## src/rtl/alu_pkg.sv

```systemverilog
// Shared definitions for the ALU command driver: FSM states, command
// opcodes, accumulator modes, response codes and one-hot selector values.
package alu_pkg;

  localparam int unsigned OP_W      = 3;
  localparam int unsigned ACC_W     = 2;
  localparam int unsigned IN_SEL_W  = 3;
  localparam int unsigned OUT_SEL_W = 7;
  localparam int unsigned ERR_W     = 2;
  localparam int unsigned ERR_CNT_W = 8;

  typedef enum logic [1:0] {
    S_IDLE    = 2'b00,
    S_ISSUE   = 2'b01,
    S_CAPTURE = 2'b10,
    S_RESP    = 2'b11
  } state_e;

  localparam logic [OP_W-1:0] OP_AND  = 3'd0;
  localparam logic [OP_W-1:0] OP_OR   = 3'd1;
  localparam logic [OP_W-1:0] OP_NOT  = 3'd2;
  localparam logic [OP_W-1:0] OP_XOR  = 3'd3;
  localparam logic [OP_W-1:0] OP_ADD  = 3'd4;
  localparam logic [OP_W-1:0] OP_SUB  = 3'd5;
  localparam logic [OP_W-1:0] OP_MULT = 3'd6;
  localparam logic [OP_W-1:0] OP_ILL  = 3'd7;

  localparam logic [ACC_W-1:0] ACC_PERSIST = 2'd0;
  localparam logic [ACC_W-1:0] ACC_LOAD    = 2'd1;
  localparam logic [ACC_W-1:0] ACC_CLEAR   = 2'd2;
  localparam logic [ACC_W-1:0] ACC_ILL     = 2'd3;

  localparam logic [ERR_W-1:0] ERR_OK  = 2'd0;
  localparam logic [ERR_W-1:0] ERR_OVF = 2'd1;
  localparam logic [ERR_W-1:0] ERR_ILL = 2'd2;

  localparam logic [IN_SEL_W-1:0] IN_SEL_PERSIST = 3'b100;
  localparam logic [IN_SEL_W-1:0] IN_SEL_LOAD    = 3'b010;
  localparam logic [IN_SEL_W-1:0] IN_SEL_CLEAR   = 3'b001;

  localparam logic [OUT_SEL_W-1:0] OUT_SEL_AND  = 7'b1000000;
  localparam logic [OUT_SEL_W-1:0] OUT_SEL_OR   = 7'b0100000;
  localparam logic [OUT_SEL_W-1:0] OUT_SEL_NOT  = 7'b0010000;
  localparam logic [OUT_SEL_W-1:0] OUT_SEL_XOR  = 7'b0001000;
  localparam logic [OUT_SEL_W-1:0] OUT_SEL_ADD  = 7'b0000100;
  localparam logic [OUT_SEL_W-1:0] OUT_SEL_SUB  = 7'b0000010;
  localparam logic [OUT_SEL_W-1:0] OUT_SEL_MULT = 7'b0000001;

endpackage

```

## src/rtl/alu_op_decode.sv

```systemverilog
// Combinational decode of a command's op/acc fields into the ALU one-hot
// selectors, plus a flag for reserved encodings.
//   op, acc    : raw command fields
//   in_sel_c   : accumulator-mux one-hot
//   out_sel_c  : output-mux one-hot
//   illegal_c  : op or acc uses a reserved encoding
module alu_op_decode
  import alu_pkg::*;
(
  input  logic [OP_W-1:0]      op,
  input  logic [ACC_W-1:0]     acc,
  output logic [IN_SEL_W-1:0]  in_sel_c,
  output logic [OUT_SEL_W-1:0] out_sel_c,
  output logic                 illegal_c
);

  always_comb begin
    in_sel_c  = IN_SEL_PERSIST;
    out_sel_c = '0;
    illegal_c = 1'b0;

    case (acc)
      ACC_PERSIST: in_sel_c = IN_SEL_PERSIST;
      ACC_LOAD:    in_sel_c = IN_SEL_LOAD;
      ACC_CLEAR:   in_sel_c = IN_SEL_CLEAR;
      default:     illegal_c = 1'b1;
    endcase

    case (op)
      OP_AND:  out_sel_c = OUT_SEL_AND;
      OP_OR:   out_sel_c = OUT_SEL_OR;
      OP_NOT:  out_sel_c = OUT_SEL_NOT;
      OP_XOR:  out_sel_c = OUT_SEL_XOR;
      OP_ADD:  out_sel_c = OUT_SEL_ADD;
      OP_SUB:  out_sel_c = OUT_SEL_SUB;
      OP_MULT: out_sel_c = OUT_SEL_MULT;
      default: illegal_c = 1'b1;
    endcase
  end

endmodule

```

## src/rtl/alu_cmd_driver.sv

```systemverilog
// Command-side driver for the accumulator ALU. Accepts a command, drives the
// ALU selectors/operands with register timing, captures result/overflow and
// returns them over a response handshake.
//   cmd_*     : command handshake and fields
//   alu_*     : select/operand outputs to the ALU, result/overflow from it
//   rsp_*     : response handshake, data and error code
//   busy, cmd_count, err_count : status
module alu_cmd_driver
  import alu_pkg::*;
#(
  parameter int unsigned WIDTH = 8,
  parameter int unsigned CNT_W = 16
) (
  input  logic                 clk,
  input  logic                 rst,
  input  logic                 cmd_valid,
  output logic                 cmd_ready,
  input  logic [OP_W-1:0]      cmd_op,
  input  logic [ACC_W-1:0]     cmd_acc,
  input  logic [WIDTH-1:0]     cmd_a,
  input  logic [WIDTH-1:0]     cmd_b,
  output logic [IN_SEL_W-1:0]  alu_in_sel,
  output logic [WIDTH-1:0]     alu_num1,
  output logic [WIDTH-1:0]     alu_num2,
  output logic [OUT_SEL_W-1:0] alu_out_sel,
  input  logic [WIDTH-1:0]     alu_result,
  input  logic                 alu_ovf,
  output logic                 rsp_valid,
  input  logic                 rsp_ready,
  output logic [WIDTH-1:0]     rsp_data,
  output logic [ERR_W-1:0]     rsp_err,
  output logic                 busy,
  output logic [CNT_W-1:0]     cmd_count,
  output logic [ERR_CNT_W-1:0] err_count
);

  state_e                 state_q, state_d;
  logic                   settle_q, settle_d;
  logic [OUT_SEL_W-1:0]   pend_sel_q, pend_sel_d;
  logic                   cmd_ready_q, cmd_ready_d;
  logic                   busy_q, busy_d;
  logic [IN_SEL_W-1:0]    in_sel_q, in_sel_d;
  logic [WIDTH-1:0]       num1_q, num1_d;
  logic [WIDTH-1:0]       num2_q, num2_d;
  logic [OUT_SEL_W-1:0]   out_sel_q, out_sel_d;
  logic                   rsp_valid_q, rsp_valid_d;
  logic [WIDTH-1:0]       rsp_data_q, rsp_data_d;
  logic [ERR_W-1:0]       rsp_err_q, rsp_err_d;
  logic [CNT_W-1:0]       cmd_count_q, cmd_count_d;
  logic [ERR_CNT_W-1:0]   err_count_q, err_count_d;

  logic [IN_SEL_W-1:0]    dec_in_sel;
  logic [OUT_SEL_W-1:0]   dec_out_sel;
  logic                   dec_illegal;
  logic                   cmd_hs;

  alu_op_decode u_dec (
    .op        (cmd_op),
    .acc       (cmd_acc),
    .in_sel_c  (dec_in_sel),
    .out_sel_c (dec_out_sel),
    .illegal_c (dec_illegal)
  );

  assign cmd_hs = (state_q == S_IDLE) && cmd_valid && cmd_ready_q;

  // Next-state and registered-output logic
  always_comb begin
    state_d     = state_q;
    settle_d    = settle_q;
    pend_sel_d  = pend_sel_q;
    in_sel_d    = IN_SEL_PERSIST;   // accumulator follows the result between commands
    num1_d      = num1_q;
    num2_d      = num2_q;
    out_sel_d   = out_sel_q;
    rsp_data_d  = rsp_data_q;
    rsp_err_d   = rsp_err_q;
    cmd_count_d = cmd_count_q;
    err_count_d = err_count_q;

    case (state_q)
      S_IDLE: begin
        if (cmd_hs) begin
          if (dec_illegal) begin
            state_d    = S_RESP;
            rsp_data_d = '0;
            rsp_err_d  = ERR_ILL;
          end else begin
            state_d    = S_ISSUE;
            in_sel_d   = dec_in_sel;
            num1_d     = (cmd_acc == ACC_LOAD) ? cmd_a : '0;
            num2_d     = cmd_b;
            pend_sel_d = dec_out_sel;
          end
        end
      end
      S_ISSUE: begin
        // ALU input registers capture now; switch the output mux to the new op.
        state_d     = S_CAPTURE;
        out_sel_d   = pend_sel_q;
        settle_d    = 1'b1;
        cmd_count_d = cmd_count_q + CNT_W'(1);
      end
      S_CAPTURE: begin
        // One settle cycle lets the ALU output register reflect the new op.
        if (settle_q) begin
          settle_d = 1'b0;
        end else begin
          state_d    = S_RESP;
          rsp_data_d = alu_result;
          rsp_err_d  = alu_ovf ? ERR_OVF : ERR_OK;
        end
      end
      S_RESP: begin
        if (rsp_ready) begin
          state_d = S_IDLE;
          if ((rsp_err_q != ERR_OK) && (err_count_q != {ERR_CNT_W{1'b1}})) begin
            err_count_d = err_count_q + ERR_CNT_W'(1);
          end
        end
      end
      default: state_d = S_IDLE;
    endcase

    rsp_valid_d = (state_d == S_RESP);
    cmd_ready_d = (state_d == S_IDLE);
    busy_d      = (state_d != S_IDLE);
  end

  // State and output registers
  always_ff @(posedge clk or negedge rst) begin
    if (!rst) begin
      state_q     <= S_IDLE;
      settle_q    <= 1'b0;
      pend_sel_q  <= '0;
      cmd_ready_q <= 1'b0;
      busy_q      <= 1'b0;
      in_sel_q    <= IN_SEL_CLEAR;
      num1_q      <= '0;
      num2_q      <= '0;
      out_sel_q   <= '0;
      rsp_valid_q <= 1'b0;
      rsp_data_q  <= '0;
      rsp_err_q   <= ERR_OK;
      cmd_count_q <= '0;
      err_count_q <= '0;
    end else begin
      state_q     <= state_d;
      settle_q    <= settle_d;
      pend_sel_q  <= pend_sel_d;
      cmd_ready_q <= cmd_ready_d;
      busy_q      <= busy_d;
      in_sel_q    <= in_sel_d;
      num1_q      <= num1_d;
      num2_q      <= num2_d;
      out_sel_q   <= out_sel_d;
      rsp_valid_q <= rsp_valid_d;
      rsp_data_q  <= rsp_data_d;
      rsp_err_q   <= rsp_err_d;
      cmd_count_q <= cmd_count_d;
      err_count_q <= err_count_d;
    end
  end

  assign cmd_ready   = cmd_ready_q;
  assign busy        = busy_q;
  assign alu_in_sel  = in_sel_q;
  assign alu_num1    = num1_q;
  assign alu_num2    = num2_q;
  assign alu_out_sel = out_sel_q;
  assign rsp_valid   = rsp_valid_q;
  assign rsp_data    = rsp_data_q;
  assign rsp_err     = rsp_err_q;
  assign cmd_count   = cmd_count_q;
  assign err_count   = err_count_q;

endmodule

```

## config.mk

```make
export PLATFORM = ihp-sg13g2
export DESIGN_NAME = alu_cmd_driver
export DESIGN_NICKNAME = d
export VERILOG_FILES = /design/src/rtl/alu_pkg.sv /design/src/rtl/alu_op_decode.sv /design/src/rtl/alu_cmd_driver.sv
export SDC_FILE = /design/constraint.sdc
export NUM_CORES = 1
export LEC_CHECK = 0
export BUFFER_PORTS_ARGS = -buffer_cell sg13g2_buf_2
export CAP_MARGIN = 10
export CORE_MARGIN = 22
export CORE_UTILIZATION = 47
export DETAILED_ROUTE_END_ITERATION = 8
export HOLD_SLACK_MARGIN = 0.03
export PLACE_DENSITY = 0.77
export SLEW_MARGIN = 20
export SYNTH_ARGS = -nofsm -noshare
export SYNTH_HDL_FRONTEND = slang
export SYNTH_SLANG_ARGS = --single-unit
```

## constraint.sdc

```tcl
create_clock -name clk -period 0.9 [get_ports clk]
set_input_delay 0.18 -clock clk [delete_from_list [all_inputs] [get_ports clk]]
set_output_delay 0.18 -clock clk [all_outputs]
set_load 0.03 [all_outputs]
```

## ihp-sg13g2_excerpts/config.mk

```make
# Excerpt of ihp-sg13g2/config.mk
# The design's config.mk overrides what is set with ?=.
export DONT_USE_CELLS += \
sg13g2_lgcp_1 \
sg13g2_sighold \
sg13g2_slgcp_1 \
sg13g2_dfrbp_2
export IO_PLACER_V ?= Metal2
export IO_PLACER_H ?= Metal3
export MIN_ROUTING_LAYER    ?= Metal2
export MAX_ROUTING_LAYER    ?= Metal5
```

## ihp-sg13g2_excerpts/tech.lef

```lef
# Excerpt of ihp-sg13g2/lef/sg13g2_tech.lef
LAYER Metal1
  TYPE ROUTING ;
  DIRECTION HORIZONTAL ;
  PITCH 0.42 ;
  WIDTH 0.16 ;
END Metal1
LAYER Metal2
  TYPE ROUTING ;
  DIRECTION VERTICAL ;
  PITCH 0.48 ;
  WIDTH 0.20 ;
END Metal2
LAYER Metal3
  TYPE ROUTING ;
  DIRECTION HORIZONTAL ;
  PITCH 0.42 ;
  WIDTH 0.20 ;
END Metal3
LAYER Metal4
  TYPE ROUTING ;
  DIRECTION VERTICAL ;
  PITCH 0.48 ;
  WIDTH 0.20 ;
END Metal4
LAYER Metal5
  TYPE ROUTING ;
  DIRECTION HORIZONTAL ;
  PITCH 0.42 ;
  WIDTH 0.20 ;
END Metal5
# Excerpt of ihp-sg13g2/lef/sg13g2_stdcell.lef
SITE CoreSite
  CLASS CORE ;
  SIZE 0.48 BY 3.78 ;
END CoreSite
```

## ihp-sg13g2_excerpts/setRC.tcl

```tcl
# Excerpt of ihp-sg13g2/setRC.tcl
# Resistance in kohm and capacitance in pF, per um of wire. Final timing uses extracted values instead.
set_layer_rc -layer Metal2 -resistance 2.53519E-03 -capacitance 1.69121E-04
set_layer_rc -layer Metal3 -resistance 1.54329E-03 -capacitance 1.82832E-04
set_layer_rc -layer Metal4 -resistance 6.31424E-04 -capacitance 1.66454E-04
set_layer_rc -layer Metal5 -resistance 6.84051E-04 -capacitance 8.57431E-05
set_wire_rc -signal -resistance 2.07259E-03 -capacitance 1.73072E-04
set_wire_rc -clock -resistance 2.48603E-03 -capacitance 1.44812E-04
```

## ihp-sg13g2_excerpts/cells.lib

```liberty
/* Parts of the Liberty data used for synthesis and timing (excerpt, values as in the source).
   Cells: for some kinds of gate, the type with the most total area after synthesis of run 1. It
   also covers part of the worst setup path after synthesis of run 1. Some of that path's arcs have
   their delay table, with only the index points near the path's slews and loads. Where several
   tables fit an arc's edges, the slowest sets its delay; tables that set no delay on this path are
   left out. Other cells, attributes and tables are omitted. */
/* ihp-sg13g2/lib/sg13g2_stdcell_typ_1p20V_25C.lib */
library (sg13g2_stdcell_typ_1p20V_25C) {
  delay_model : table_lookup;
  capacitive_load_unit (1,pf);
  leakage_power_unit : "1pW";
  time_unit : "1ns";
  voltage_unit : "1V";
  nom_temperature : 25;
  nom_voltage : 1.2;
  operating_conditions (sg13g2_stdcell_typ_1p20V_25C) {
    process : 1;
    temperature : 25;
    voltage : 1.2;
  }
  lu_table_template (TIMING_DELAY_7x7ds1) {
    variable_1 : input_net_transition;
    variable_2 : total_output_net_capacitance;
  }
  cell (sg13g2_dfrbpq_1) {
    area : 48.9888;
    cell_leakage_power : 510.516;
    pin (Q) {
      direction : "output";
      function : "IQ";
      timing () {
        related_pin : "CLK";
        timing_sense : non_unate;
        timing_type : rising_edge;
        cell_rise (TIMING_DELAY_7x7ds1) {
          index_1 ("0.0186, 0.0966, 0.174");
          index_2 ("0.0234, 0.039, 0.0648");
          values ( \
            "0.221556, 0.264872, 0.336742", \
            "0.259702, 0.303134, 0.374646", \
            "0.28525, 0.328671, 0.400172" \
          );
        }
      }
    }
    pin (CLK) {
      direction : "input";
      capacitance : 0.00276968;
    }
    pin (D) {
      direction : "input";
      capacitance : 0.00141962;
    }
    pin (RESET_B) {
      direction : "input";
      capacitance : 0.00508666;
    }
    ff (IQ,IQN) {
      clear : "RESET_B'";
      clocked_on : "CLK";
      next_state : "D";
    }
  }
  cell (sg13g2_mux2_1) {
    area : 18.144;
    cell_leakage_power : 246.339;
    pin (X) {
      direction : "output";
      function : "(!S*A0)+(S*A1)";
    }
    pin (A0) {
      direction : "input";
      capacitance : 0.00278055;
    }
    pin (A1) {
      direction : "input";
      capacitance : 0.00288461;
    }
    pin (S) {
      direction : "input";
      capacitance : 0.00505031;
    }
  }
  cell (sg13g2_nand2_1) {
    area : 7.2576;
    cell_leakage_power : 81.2456;
    pin (Y) {
      direction : "output";
      function : "!(A*B)";
    }
    pin (A) {
      direction : "input";
      capacitance : 0.00288593;
    }
    pin (B) {
      direction : "input";
      capacitance : 0.00297812;
    }
  }
  cell (sg13g2_nand4_1) {
    area : 10.8864;
    pin (Y) {
      direction : "output";
      function : "!(A*B*C*D)";
      timing () {
        related_pin : "D";
        timing_sense : negative_unate;
        timing_type : combinational;
        cell_fall (TIMING_DELAY_7x7ds1) {
          index_1 ("0.0966, 0.174, 0.3294");
          index_2 ("0.001, 0.0234, 0.039");
          values ( \
            "0.108794, 0.289985, 0.412895", \
            "0.1265, 0.313436, 0.436884", \
            "0.15249, 0.354015, 0.480567" \
          );
        }
      }
    }
    pin (A) {
      direction : "input";
      capacitance : 0.00287103;
    }
    pin (B) {
      direction : "input";
      capacitance : 0.00301034;
    }
    pin (C) {
      direction : "input";
      capacitance : 0.00302907;
    }
    pin (D) {
      direction : "input";
      capacitance : 0.00299934;
    }
  }
  cell (sg13g2_nor3_1) {
    area : 9.072;
    pin (Y) {
      direction : "output";
      function : "!(A+B+C)";
      timing () {
        related_pin : "A";
        timing_sense : negative_unate;
        timing_type : combinational;
        cell_rise (TIMING_DELAY_7x7ds1) {
          index_1 ("0.0966, 0.174, 0.3294");
          index_2 ("0.001, 0.0234");
          values ( \
            "0.10234, 0.302984", \
            "0.117871, 0.324683", \
            "0.138629, 0.36402" \
          );
        }
      }
    }
    pin (A) {
      direction : "input";
      capacitance : 0.00301098;
    }
    pin (B) {
      direction : "input";
      capacitance : 0.00302226;
    }
    pin (C) {
      direction : "input";
      capacitance : 0.00289876;
    }
  }
  cell (sg13g2_xnor2_1) {
    area : 14.5152;
    cell_leakage_power : 194.767;
    pin (Y) {
      direction : "output";
      function : "!(A^B)";
      timing () {
        related_pin : "B";
        timing_sense : positive_unate;
        timing_type : combinational;
        when : "A";
        cell_fall (TIMING_DELAY_7x7ds1) {
          index_1 ("0.0186, 0.0966, 0.174, 0.3294");
          index_2 ("0.001, 0.0234");
          values ( \
            "0.0719399, 0.16319", \
            "0.103958, 0.197621", \
            "0.124748, 0.219568", \
            "0.154555, 0.252014" \
          );
        }
      }
    }
    pin (A) {
      direction : "input";
      capacitance : 0.00562179;
    }
    pin (B) {
      direction : "input";
      capacitance : 0.00508831;
    }
  }
}
```

---- Yosys cells after proc, flatten, opt, wreduce, memory -nomap -nowiden ----
Index checks and enable logic that the tools add are counted.
cells by class
  reductions and logical operators ........ 16
  muxes and demuxes ....................... 23
  equal/unequal tests ..................... 16
  add/sub/neg operators ................... 2
  bitwise logic cells ..................... 1
operators with widths
  kind                                                  count
  case mux 7 bit (7 select lines)                       1
  2-to-1 mux 8 bit                                      4
  adder 16 x 1 -> 16 bit (second input constant)        1
  case mux 8 bit (2 select lines)                       1
  2-to-1 mux 2 bit                                      7
  equality test 3 bit (second input constant)           3
  2-to-1 mux 3 bit                                      3
  adder 8 x 1 -> 8 bit (second input constant)          1
  equality test 2 bit (second input constant)           4
  != test 8 bit (second input constant)                 1
  case mux 2 bit (4 select lines)                       1
  nonzero test 2 bit                                    4
  OR reduction 7 bit                                    1
  equality test 3 x 2 -> 1 bit (second input constant)  2
  zero test 2 bit                                       3
  != test 2 bit (second input constant)                 3
  case mux 3 bit (2 select lines)                       1
  AND reduction 3 bit                                   2
  equality test 2 x 1 -> 1 bit (second input constant)  2
  case mux 2 bit (2 select lines)                       1
  AND reduction 4 bit                                   1
  equality test 3 x 1 -> 1 bit (second input constant)  1
  logical AND 1 bit                                     3
  zero test 3 bit                                       1
  other kinds (4)                                       6
word-level totals
  flip-flop bits (word level) ............. 73
  input port bits ......................... 34

---- Logic depth before layout (Yosys ltp) ----
Gate-level depths: netlist of run 1.
  word-level depth ........................ 8
  gate-level depth with buffers ........... 7
  depth with buffers taken out ............ 4

---- Cells and area by module ----
A second synthesis of run 1 with hierarchy kept.
second synthesis, totals
  cell total of the unflattened synthesis .. 243
  area, all modules ....................... 5595.6 um^2
by module, submodules not included
  module          seq. area each (um^2)  area each (um^2)  times used  cells an instance
  alu_cmd_driver  3576.2                 5454.1            1           227
  alu_op_decode   0.0                    141.5             1           16

---- Worst setup path after synthesis of run 1 ----
No wires, ideal clock.
  path type ............................... reg2reg
  start ................................... register cmd_count_q[0] (netlist: cmd_count[0])
  end ..................................... register cmd_count_q[11] (netlist: cmd_count[11])
  cell stages (with the launch flop) ...... 5
  buffers on the path ..................... 0
  setup slack ............................. -186 ps
  clock period less this slack ............ 1086 ps
  data arrival time ....................... 960 ps
  cell sequence ........................... dfrbpq_1 -> nand3_1 -> nor3_1 -> nand4_1 -> xnor2_1
on the way
  cells in the longest elaborated chain, start to end .. 1
RTL lines
  element                   line                   RTL
  start: declaration        alu_cmd_driver.sv:49   logic [CNT_W-1:0] cmd_count_q, cmd_count_d;
  start signal: assignment  alu_cmd_driver.sv:160  cmd_count_q <= cmd_count_d;
  adder 16 x 1 -> 16 bit    alu_cmd_driver.sv:102  cmd_count_d = cmd_count_q + CNT_W'(1);
No other way between the ends.
A chain may end at the register's enable or synchronous reset.

---- Final worst setup path of run 1 ----
  start ................................... register cmd_count_q[7] (netlist: cmd_count[7])
  end ..................................... register cmd_count_q[11] (netlist: cmd_count[11])
The elaborated chain is that of the path after synthesis.

---- The excerpt's cells in the synthesized netlist of run 1 ----
cells by type
  library cell                   count  area (um^2)
  dfrbpq_1                       73     3576.2
  nand2_1                        52     377.4
  mux2_1                         18     326.6
  xnor2_1                        14     203.2
  nand4_1                        12     130.6
  nor3_1                         4      36.3
  types not in the excerpt (24)  119    1193.5
  all cells                      292    5843.8

---- Cell delays on the worst setup path before layout of run 1 ----
No wires, ideal clock.
launch
  path type ............................... reg2reg
  launch clock arrival .................... 0.0000 ns
arc by arc
  library cell  timing arc  edge in and out  input slew (ns)  load capacitance (pF)  cell delay (ns)
  dfrbpq_1      CLK->Q      rise->rise       0.0000           0.0448                 0.2720
  nand3_1       B->Y        rise->fall       0.1889           0.0148                 0.1982
  nor3_1        A->Y        fall->rise       0.1632           0.0116                 0.2133
  nand4_1       D->Y        rise->fall       0.1896           0.0051                 0.1633
  xnor2_1       B->Y        fall->fall       0.1232           0.0014                 0.1129
end of the path
  data arrival time ....................... 0.9597 ns
  data required time ...................... 0.7736 ns
  setup slack ............................. -0.1860 ns

==> results of run 1 <==
==> layout make-up <==
class	count	area, um^2	area share [%]
Clock buffer	25	450	4.82
Clock inverter	7	38.1	0.408
Inverter	10	54.4	0.583
Multi-Input combinational cell	196	2180	23.4
Sequential cell	73	3620	38.8
Timing Repair Buffer	221	2980	32.0
==> layout by cell type (no fill, tap or decap) <==
cell type      netlist  routed
nor2b_2              0       3
a21o_1               2       2
xnor2_1             14      14
nor2b_1             11       8
a21oi_1              5       1
nand2b_1             2       2
xor2_1               5       5
or4_1                2       2
nand3b_1             1       1
inv_1               10      17
a21oi_2              0       4
nor2_2               1       5
dfrbpq_1            73      47
a22oi_1              9       9
mux2_1              18      18
nor2_1               7       3
dlygate4sd3_1        0      17
o21ai_1             22      22
nand2_2              1      14
nor3_2               1       5
nand3_1             14      14
or2_1                3       3
dfrbpq_2             0      26
nand4_1             12      12
nand2_1             52      39
buf_4                0      13
and4_1               4       4
buf_16               0       9
buf_8                4      55
buf_1                4      64
nand2b_2             1       1
and2_2               0       1
and2_1               2       1
nor4_2               0       1
and3_1               2       2
buf_2                5      88
==> metrics by stage <==
stage	utilization (%)	instance area, um^2
floorplan	-	5920
global placement	59.7	7290
detailed placement	59.7	7290
CTS	70.8	8640
global route	76.4	9330
finish	76.4	9330
==> cell families (layout without fill, tap and decap cells) <==
kind of cell              Yosys count  in the layout  synth area share, %
AOI/OAI and AO/OA                  38             38                 6.30
xor gates and xnor gates           19             19                 4.72
buffers and inverters              23            263                 3.82
DFF                                73             73                 61.2
muxes                              18             18                 5.59
and+or+nand+nor                   121            121                 18.4
==> sequential cells by signal, summed over array words and instances, names as in the netlist <==
signal and flops:
alu_num2 8, rsp_valid 1, busy 1, rsp_data 8
settle_q 1, pend_sel_q 7, alu_out_sel 7, state_q 2
cmd_ready 1, err_count 8, alu_num1 8, alu_in_sel 3
cmd_count 16, rsp_err 2
==> what timing repair did <==
item,CTS,global route
pin swaps,31,30
setup buffers,16,32
setup endpoints to repair,71,85
resized for setup,88,76
endpoints found under the hold margin,13,4
hold buffers,13,4
==> power by group through the flow <==
stage / Sequential [mW] / Combinational, mW / Clock (mW)
after floorplan: 7.02 / 1.09 / 0
after global placement: 6.23 / 3.06 / 0
after detailed placement: 6.27 / 3.14 / 0
after CTS: 6.27 / 3.87 / 2.43
after global routing: 6.42 / 4.73 / 2.58
final: 6.34 / 4.47 / 2.40
==> tightest hold or removal path: stages <==
cell     delay (ns)
buf_2          0.06
nand2_1        0.05
nand3_1        0.05
nand2_1        0.04
==> cell usage after synthesis <==
cell type | number | area [um^2]
a21o_1 | 2 | 25.4
a21oi_1 | 5 | 45.4
a22oi_1 | 9 | 97.6
and2_1 | 2 | 18.1
and3_1 | 2 | 25.4
and4_1 | 4 | 58.1
buf_1 | 4 | 29.0
buf_2 | 5 | 45.4
buf_8 | 4 | 94.3
dfrbpq_1 | 73 | 3580
inv_1 | 10 | 54.4
mux2_1 | 18 | 327
nand2_1 | 52 | 377
nand2_2 | 1 | 10.9
nand2b_1 | 2 | 18.1
nand2b_2 | 1 | 14.5
nand3_1 | 14 | 127
nand3b_1 | 1 | 12.7
nand4_1 | 12 | 131
nor2_1 | 7 | 50.8
nor2_2 | 1 | 10.9
nor2b_1 | 11 | 99.8
nor3_1 | 4 | 36.3
nor3_2 | 1 | 16.3
nor4_1 | 1 | 10.9
o21ai_1 | 22 | 200
or2_1 | 3 | 27.2
or4_1 | 2 | 29.0
xnor2_1 | 14 | 203
xor2_1 | 5 | 72.6
==> metal layers <==
layer   wire (um)  GRT usage [%]  vias up
Metal1          -              -     1536
Metal2       8220           19.3     1373
Metal4        691              0        0
Metal3       5650           11.0       85
Metal5          0              0        -
==> how the worst min path moves through the flow <==
stage | end | cells past startpoint
floorplan | pend_sel_q[0] | 2
global placement | cmd_count[15] | 1
detailed placement | alu_out_sel[3] | 2
CTS | alu_num2[6] | 2
global route | rsp_valid | 4
finish | rsp_valid | 4
==> flow_metrics.tcl, run 1 <==
set metrics [dict create \
    crit_fanout 4 \
    wl_um 14600 \
    synth.cell_area_um2 5840 \
    dpl.cell_count 450 \
    drt_iter0_drc 204 \
    n_tap_cell 0 \
    crit_path_start_kind "flop" \
    worstPathArrival_ns 1.38 \
    cp-endpoint "cmd_count[11]" \
    path_buf_inv 1 \
    cts_tree "built" \
    drv_slew 0 \
    ios 97 \
    dieWidth_um 156 \
    crit_required_ns 1.07 \
    syn_nets 326 \
    final-setup-viol-count 51 \
    drv_cap 0 \
    path_clk_slew_ns 0.04 \
    r2r_setup_slack_ns -0.30 \
    fillers 468 \
    ys_seq_elements 73 \
    areaGrowthSynthToFinish_pct 59.7 \
    place_hpwl_um 9370 \
    antenna_left 0 \
    grt_remaining_overflow 0 \
    finalNonFillerCells 532 \
    layout-drive-gt1-share_pct 42.3 \
    slew-limit-headroom_pct 91.9 \
    intPower_mw 9.66 \
    cp_top_family "simple AND/OR/NAND/NOR gates" \
    ys_types 30 \
    crit_path_top_delay_cell "nand4_1" \
    clock.fmax_ghz 0.830 \
    p_comb_share_pct 33.9 \
    worstMarginPinSlew_ns 0.204 \
    cts_made_buffers 17 \
    grt_pass1_vias 2896 \
    port_buffers 96 \
    dr.pass1.iters 4 \
    pwr-share-seq_pct 48.0 \
    cts.sinks 73 \
    tns_ns -3.50 \
    grt.total_usage_pct 7.31 \
    ys_seq_area_share_pct 61.2 \
    fin_crit_ns 1.20 \
    antenna_cells 0 \
    rsz0062_at_grt "yes" \
    swShare_pct 26.9 \
    antenna_found_initial 0 \
    routedWlPerCell_um 27.4 \
    status "finished, violations left" \
    clockPowerShare_pct 18.2 \
    startpoint "cmd_count[7]" \
    crit_top_cell "nand4_1" \
    drc 0 \
    skew_ns 0.00611 \
    place_ws_ns -0.127 \
    clockBufferDepth 2 \
    clk_latency_ns 0.33 \
    start_util_pct 47.9 \
    dieArea_um2 24200 \
    hold_slack_ns 0.0868 \
    finish.net_count 553 \
    crit_path_cell_trace "nand4_1 > buf_2 > nor3_2 > nand4_1 > xnor2_1" \
    ys_warn_count 1 \
    grt_pass1_wl_um 19600 \
    violations "max-fanout violations, negative setup slack" \
    path_depth 5 \
    path_class "flop to flop" \
    vias_per_cell 5.63 \
    rows 29 \
    fin_crit_sh_pct 134 \
    endpoint_kind "flop" \
    die_h_um 156 \
    p_leak_nw 286 \
    total_power_mw 13.2 \
    ir_worst_vdd_mv 21.8 \
    ff2ff_path_depth 5 \
    core-area_um2 12200 \
    hold_path.class "input pin to flop" \
    synth_cells 292 \
    routabilityCongestion 0.543 \
    vias 2994 \
    drv_fanout 1 \
    critical_path.max_stage_delay_ns 0.23 \
    cts_max_level 4 \
    clock-root-buffer "buf_4" \
    r2r_start "cmd_count[7]" \
    hp-start "rsp_ready" \
    grt_max_degree 17 \
    powerDensity_nw_per_um2 1420 \
    fin_ws_ns -0.305 \
    r2r-end "cmd_count[11]" \
    hold_violations 0 \
    p_sw_mw 3.55 \
    synth.avg_cell_area_um2 20.0 \
]
Note: power is estimated with default switching activity, not from simulation.
==> run 2: changes to the inputs <==
- ABC_AREA: unset -> 1
- CORE_UTILIZATION: 47 -> 46
==> run 2 against run 1 <==
Net effect: the run still ends with max-fanout violations, negative setup slack unresolved; first-iteration DRC count down 33%; design area is 9.9% lower; critical endpoint is now cmd_count[13]; die area down 4.6%; combinational power is 13% lower; sequential share of layout area rose by 4.0 points; largest cell class unchanged; setup slack worse by 0.25 ns; count of clock-buffer cells in the layout down 1.
==> flow_metrics.tcl, run 2 <==
set metrics [dict create \
    synth_ff_type "dfrbpq_1" \
    crit_path_top_delay_cell "nand4_1" \
    final-setup-viol-count 61 \
    layout_common_cells "buf_2, buf_1, dfrbpq_1, inv_1, buf_8" \
    powerDensity_nw_per_um2 1490 \
    multi_input_area_um2 1540 \
    grt_remaining_overflow 0 \
    cp_top_family "simple AND/OR/NAND/NOR gates" \
    rows 28 \
    seqCellArea_um2 3610 \
    fin_crit_ns 1.45 \
    violations "max-fanout violations, negative setup slack" \
    rsz0062_at_grt "yes" \
    clock.fmax_ghz 0.688 \
    skew_ns 0.00672 \
    yosys.area.top_type_share_pct 66.8 \
    cts.sinks 73 \
    hold_path.class "input pin to flop" \
    routabilityCongestion 0.554 \
    antenna_cells 0 \
    clk_latency_ns 0.33 \
    synth.cell_area_um2 5350 \
    drt-metal2-wl_um 7750 \
    hold_violations 0 \
    grt_util_metal4_pct 0 \
    cts_max_level 4 \
    ys_seq_elements 73 \
    hp-start "cmd_b[2]" \
    slew-limit-headroom_pct 91.4 \
    crit_fanout 4 \
    r2r_start "cmd_count[0]" \
    dr.pass1.iters 4 \
    areaGrowthSynthToFinish_pct 57.1 \
    path_clk_slew_ns 0.04 \
    antenna_found_initial 0 \
    pwr-share-seq_pct 50.4 \
    worstPathArrival_ns 1.65 \
    grt.total_usage_pct 7.11 \
    dieWidth_um 152 \
    place_hpwl_um 8990 \
    holdPathStages 2 \
    critical_path.max_stage_delay_ns 0.20 \
    die_h_um 152 \
    ir_worst_vdd_mv 19.7 \
    fin_crit_sh_pct 162 \
    p_leak_nw 273 \
    place_ws_ns -0.453 \
    ys_warn_count 1 \
    intPower_mw 9.16 \
    synth.avg_cell_area_um2 19.6 \
    ff2ff_path_depth 9 \
    crit_path_start_kind "flop" \
    ys_types 22 \
    finish.net_count 540 \
    clockBufferDepth 2 \
    largest_reg_flops 16 \
    startpoint "cmd_count[0]" \
    crit_required_ns 1.10 \
    drt_iter0_drc 137 \
    path_buf_inv 1 \
    vias 2698 \
    grt_pass1_wl_um 18500 \
    n_tap_cell 0 \
    clockPowerShare_pct 18.7 \
    worstMarginPinSlew_ns 0.215 \
    drv_fanout 1 \
    crit_path_cell_trace "nand2_1 > nor2_2 > nand4_1 > nor3_2 > nand4_1 > nor3_2 > buf_1 > a21oi_1 > nor2b_1" \
    routedWlPerCell_um 25.0 \
    final_common_cell "buf_2" \
    synth.top_cells.by_count "dfrbpq_1, inv_1, o21ai_1, nand2_1, nand3_1" \
    status "finished, violations left" \
    layout-drive-gt1-share_pct 35.5 \
    wl_um 13000 \
    ios 97 \
    drc 0 \
    port_buffers 96 \
    swShare_pct 26.9 \
    grt_most_used_layer "Metal2" \
    start_util_pct 47.1 \
    drv_cap 0 \
    synth_cells 273 \
    route.metal3.wl_um 5010 \
    syn_nets 307 \
    vias_per_cell 5.21 \
    yosys-top-cells-area "dfrbpq_1, o21ai_1, inv_1" \
    endpoint_kind "flop" \
    dieArea_um2 23100 \
    synth.most_common_cell "dfrbpq_1" \
    ys_seq_area_share_pct 66.8 \
    antenna_left 0 \
    core-area_um2 11400 \
    cts_tree "built" \
    p_comb_share_pct 30.8 \
    total_power_mw 12.5 \
    path_depth 9 \
    path_class "flop to flop" \
    fin_ws_ns -0.554 \
    clock-root-buffer "buf_4" \
    fillers 456 \
    grt_pass1_vias 2699 \
    grt_max_degree 17 \
    drv_slew 0 \
    wl_metal4_um 194 \
    p_sw_mw 3.38 \
    use_metal2_pct 18.9 \
    globalRoutemetal3Util_pct 10.6 \
    cts_made_buffers 17 \
    synth.largest_area_cell "dfrbpq_1" \
]
-- run 2: changes by cell type in the layout (fill, tap and decap cells not counted), moves of 6 or more --
cell	previous run	this run
buf_1	64	78
a22oi_1	9	0
nand2_2	14	5
buf_8	55	46
dfrbpq_1	47	57
dfrbpq_2	26	16
o21ai_1	22	36
buf_4	13	7
mux2_1	18	8
nand2_1	39	21
buf_16	9	1
inv_1	17	48
-- run 2: through the flow --
stage / utilization [%] / area, um^2 / cells / TNS, ns / hold slack, ns
CTS: 70.5 / 8020 / 504 / -12.38 / 0.0315
global route: 73.9 / 8410 / 518 / -19.89 / 0.0349
global placement: 61.0 / 6950 / 443 / -11.48 / 0.270
finish: 73.9 / 8410 / 518 / -14.74 / 0.0468
floorplan: - / 5470 / 273 / -5.13 / 0.277
detailed placement: 61.0 / 6950 / 443 / -14.26 / 0.280
-- run 2: power groups by stage --
stage / sequential, mW / combinational, mW / clock, mW
after detailed placement: 6.34 / 3.27 / 0
after global placement: 6.30 / 3.19 / 0
after floorplan: 7.18 / 0.973 / 0
after global routing: 6.40 / 4.16 / 2.52
final: 6.32 / 3.87 / 2.35
after CTS: 6.30 / 3.59 / 2.37
-- run 2: per-layer routing --
metal | vias up | part of all wire [%]
Metal2 | 1230 | 60
Metal1 | 1431 | -
Metal4 | 0 | 1.5
Metal5 | - | 0
Metal3 | 37 | 39
-- run 2: worst paths after layout --
check	end	slack (ns)
max	cmd_count[13]	-0.55
min	alu_num2[2]	0.05
max reg2reg	cmd_count[13]	-0.55
min reg2reg	cmd_count[15]	0.29
max in group asynchronous	rsp_data[7]	0.48
min in group asynchronous	alu_out_sel[5]	0.09
-- run 2: final cells by class --
type,instances,share of cell area (%)
Clock buffer,24,5.26
Multi-Input combinational cell,149,18.4
Inverter,44,2.96
Timing Repair Buffer,221,30.1
Sequential cell,73,42.9
Clock inverter,7,0.453
-- run 2: repair_timing --
action / in CTS / in global routing
hold endpoints to repair: 17 / 4
pin swaps: 10 / 11
setup buffers: 17 / 15
hold buffers: 17 / 4
setup endpoints to repair: 77 / 82
resized for setup: 44 / 37
-- run 2: kinds of logic (layout without fill, tap and decap cells) --
logic type	Yosys count	count (layout)	synth area share, %
buffers and inverters	51	296	5.52
AND/OR/NAND/NOR	81	81	13.3
flip-flops	73	73	66.8
multiplexers	8	8	2.71
XOR/XNOR	15	15	4.07
AO/OA/AOI/OAI	45	45	7.62
==> run 3: changes to the inputs <==
--- a/constraint.sdc
+++ b/constraint.sdc
@@ -3,2 +3,2 @@
 set_output_delay 0.18 -clock clk [all_outputs]
-set_load 0.03 [all_outputs]
+set_load 0.02 [all_outputs]
==> run 3 against run 2 <==
Net effect: the flow still finishes with violations (max-fanout violations, negative setup slack); power down 1.4%; global-route usage down 0.20 points; setup slack gained 0.10 ns; maximum frequency rose by 7.6%; design area grew 0.26%; die area stayed put; combinational power is 5% lower; critical path depth down 1; first-iteration DRC count decreased by 2.2%; clock power barely moved; wire length is 6.6% lower; cell count shrank 1.9%; critical endpoint is now cmd_count[14].
==> flow_metrics.tcl, run 3 (same netlist as run 2, synthesis figures left out) <==
set metrics [dict create \
    drv_slew 0 \
    final_common_cell "buf_2" \
    vias 2577 \
    place_ws_ns -0.420 \
    routedWlPerCell_um 23.8 \
    drv_fanout 1 \
    wl_metal4_um 268 \
    clock.fmax_ghz 0.740 \
    routabilityCongestion 0.543 \
    antenna_found_initial 0 \
    ios 97 \
    grt_pass1_vias 2650 \
    place_hpwl_um 8880 \
    endpoint_kind "flop" \
    crit_path_cell_trace "nand2_1 > nor2_2 > nand4_1 > nor3_2 > nand4_1 > nor3_2 > nand3_1 > xnor2_1" \
    fin_crit_sh_pct 150 \
    critical_path.max_stage_delay_ns 0.19 \
    hold_violations 0 \
    crit_path_start_kind "flop" \
    worstMarginPinSlew_ns 0.226 \
    r2r_start "cmd_count[0]" \
    dieWidth_um 152 \
    p_comb_share_pct 29.9 \
    clk_latency_ns 0.33 \
    fin_crit_ns 1.35 \
    total_power_mw 12.4 \
    crit_required_ns 1.11 \
    clockPowerShare_pct 18.9 \
    path_clk_slew_ns 0.03 \
    r2r_setup_slack_ns -0.45 \
    drt_iter0_drc 134 \
    vias_per_cell 5.07 \
    areaGrowthSynthToFinish_pct 57.5 \
    finalNonFillerCells 508 \
    drv_cap 0 \
    cts_made_buffers 17 \
    dr.pass1.iters 4 \
    cts.sinks 73 \
    wl_um 12100 \
    clockBufferDepth 2 \
    rsz0062_at_grt "yes" \
    p_leak_nw 271 \
    layout_common_cells "buf_2, buf_1, dfrbpq_1, buf_8, inv_1" \
    violations "max-fanout violations, negative setup slack" \
    dpl.cell_count 436 \
    layout-drive-gt1-share_pct 37.8 \
    slew-limit-headroom_pct 91.0 \
    drt-metal2-wl_um 7100 \
    finish.net_count 531 \
    intPower_mw 9.31 \
    clock-root-buffer "buf_4" \
    final-setup-viol-count 59 \
    drc 0 \
    crit_path_top_delay_cell "dfrbpq_2" \
    path_buf_inv 0 \
    die_h_um 152 \
    port_buffers 96 \
    status "finished, violations left" \
    powerDensity_nw_per_um2 1470 \
    path_class "flop to flop" \
    cp-endpoint "cmd_count[14]" \
    antenna_left 0 \
    cts_tree "built" \
    dieArea_um2 23100 \
    startpoint "cmd_count[0]" \
    antenna_cells 0 \
    p_sw_mw 3.06 \
    largest_reg_flops 16 \
    fillers 463 \
    cp_top_family "simple AND/OR/NAND/NOR gates" \
    path_depth 8 \
    ir_worst_vdd_mv 31.7 \
    rows 28 \
    swShare_pct 24.7 \
    cts_max_level 4 \
    hold_path.class "input pin to flop" \
    route.metal3.wl_um 4730 \
    crit_fanout 5 \
    grt_remaining_overflow 0 \
    grt_pass1_wl_um 17700 \
    r2r-end "cmd_count[14]" \
    core-area_um2 11400 \
    grt.total_usage_pct 6.92 \
    fin_ws_ns -0.452 \
    ff2ff_path_depth 8 \
    start_util_pct 47.1 \
    n_tap_cell 0 \
    pwr-share-seq_pct 51.3 \
    skew_ns 0.00413 \
    grt_max_degree 17 \
    worstPathArrival_ns 1.56 \
]
run 3: cell types whose count changed in the layout (fill, tap and decap cells not counted), sizes merged:
cell / change
buf: -11
dlygate4sd3: +1
run 3: power groups by stage:
stage          clock network [mW]  registers, mW  logic, mW
2_1_floorplan                   0           6.86      0.973
6_report                     2.33           6.34       3.69
4_1_cts                      2.37           6.29       3.24
3_3_place_gp                    0           6.30       2.80
3_5_place_dp                    0           6.33       2.89
5_1_grt                      2.51           6.42       4.00
run 3: through the flow:
step / hold slack, ns / setup TNS, ns / instance area, um^2 / utilization (%)
after detailed placement: 0.277 / -12.50 / 6880 / 60.4
final: 0.0476 / -14.19 / 8430 / 74.1
after global placement: 0.270 / -9.64 / 6880 / 60.4
after CTS: 0.0327 / -10.34 / 8010 / 70.3
after floorplan: 0.277 / -4.57 / 5470 / -
after global routing: 0.0314 / -19.47 / 8430 / 74.1
run 3: how the worst min path moves through the flow:
stage                  startpoint             to  slack, ns  cells after the start
floorplan                     rst  alu_in_sel[0]       0.28                      0
global placement    cmd_count[15]  cmd_count[15]       0.27                      1
detailed placement  cmd_count[15]  cmd_count[15]       0.28                      1
CTS                      cmd_b[3]    alu_num2[3]       0.03                      2
global route             cmd_b[4]    alu_num2[4]       0.03                      2
finish                   cmd_b[4]    alu_num2[4]       0.05                      2
run 3: routing by layer:
layer | track usage, % | vias to the layer above | share of wire (%)
Metal5 | 0 | - | 0
Metal4 | 0 | 0 | 2.2
Metal3 | 10.0 | 38 | 39
Metal2 | 18.8 | 1134 | 59
Metal1 | - | 1405 | -
run 3: layout make-up:
class	instances	area, um^2	area share [%]
clock buffer	23	435	5.16
inverter	44	249	2.95
timing repair buffer	212	2550	30.2
sequential	73	3600	42.7
multi-input combinational	149	1570	18.6
clock inverter	7	38.1	0.452
run 3: timing repair:
item	4_1_cts	5_1_grt
hold endpoints to repair	20	2
resized for setup	41	38
pin swaps	6	6
endpoints found under the setup margin	76	79
hold buffers	20	2
setup buffers	9	13
run 3: worst register-to-register path: cells and delay by family, from the launching register on:
family	cells	stage delay, ns
AND/OR/NAND/NOR	7	0.92
flip-flops	1	0.19
XOR/XNOR	1	0.12
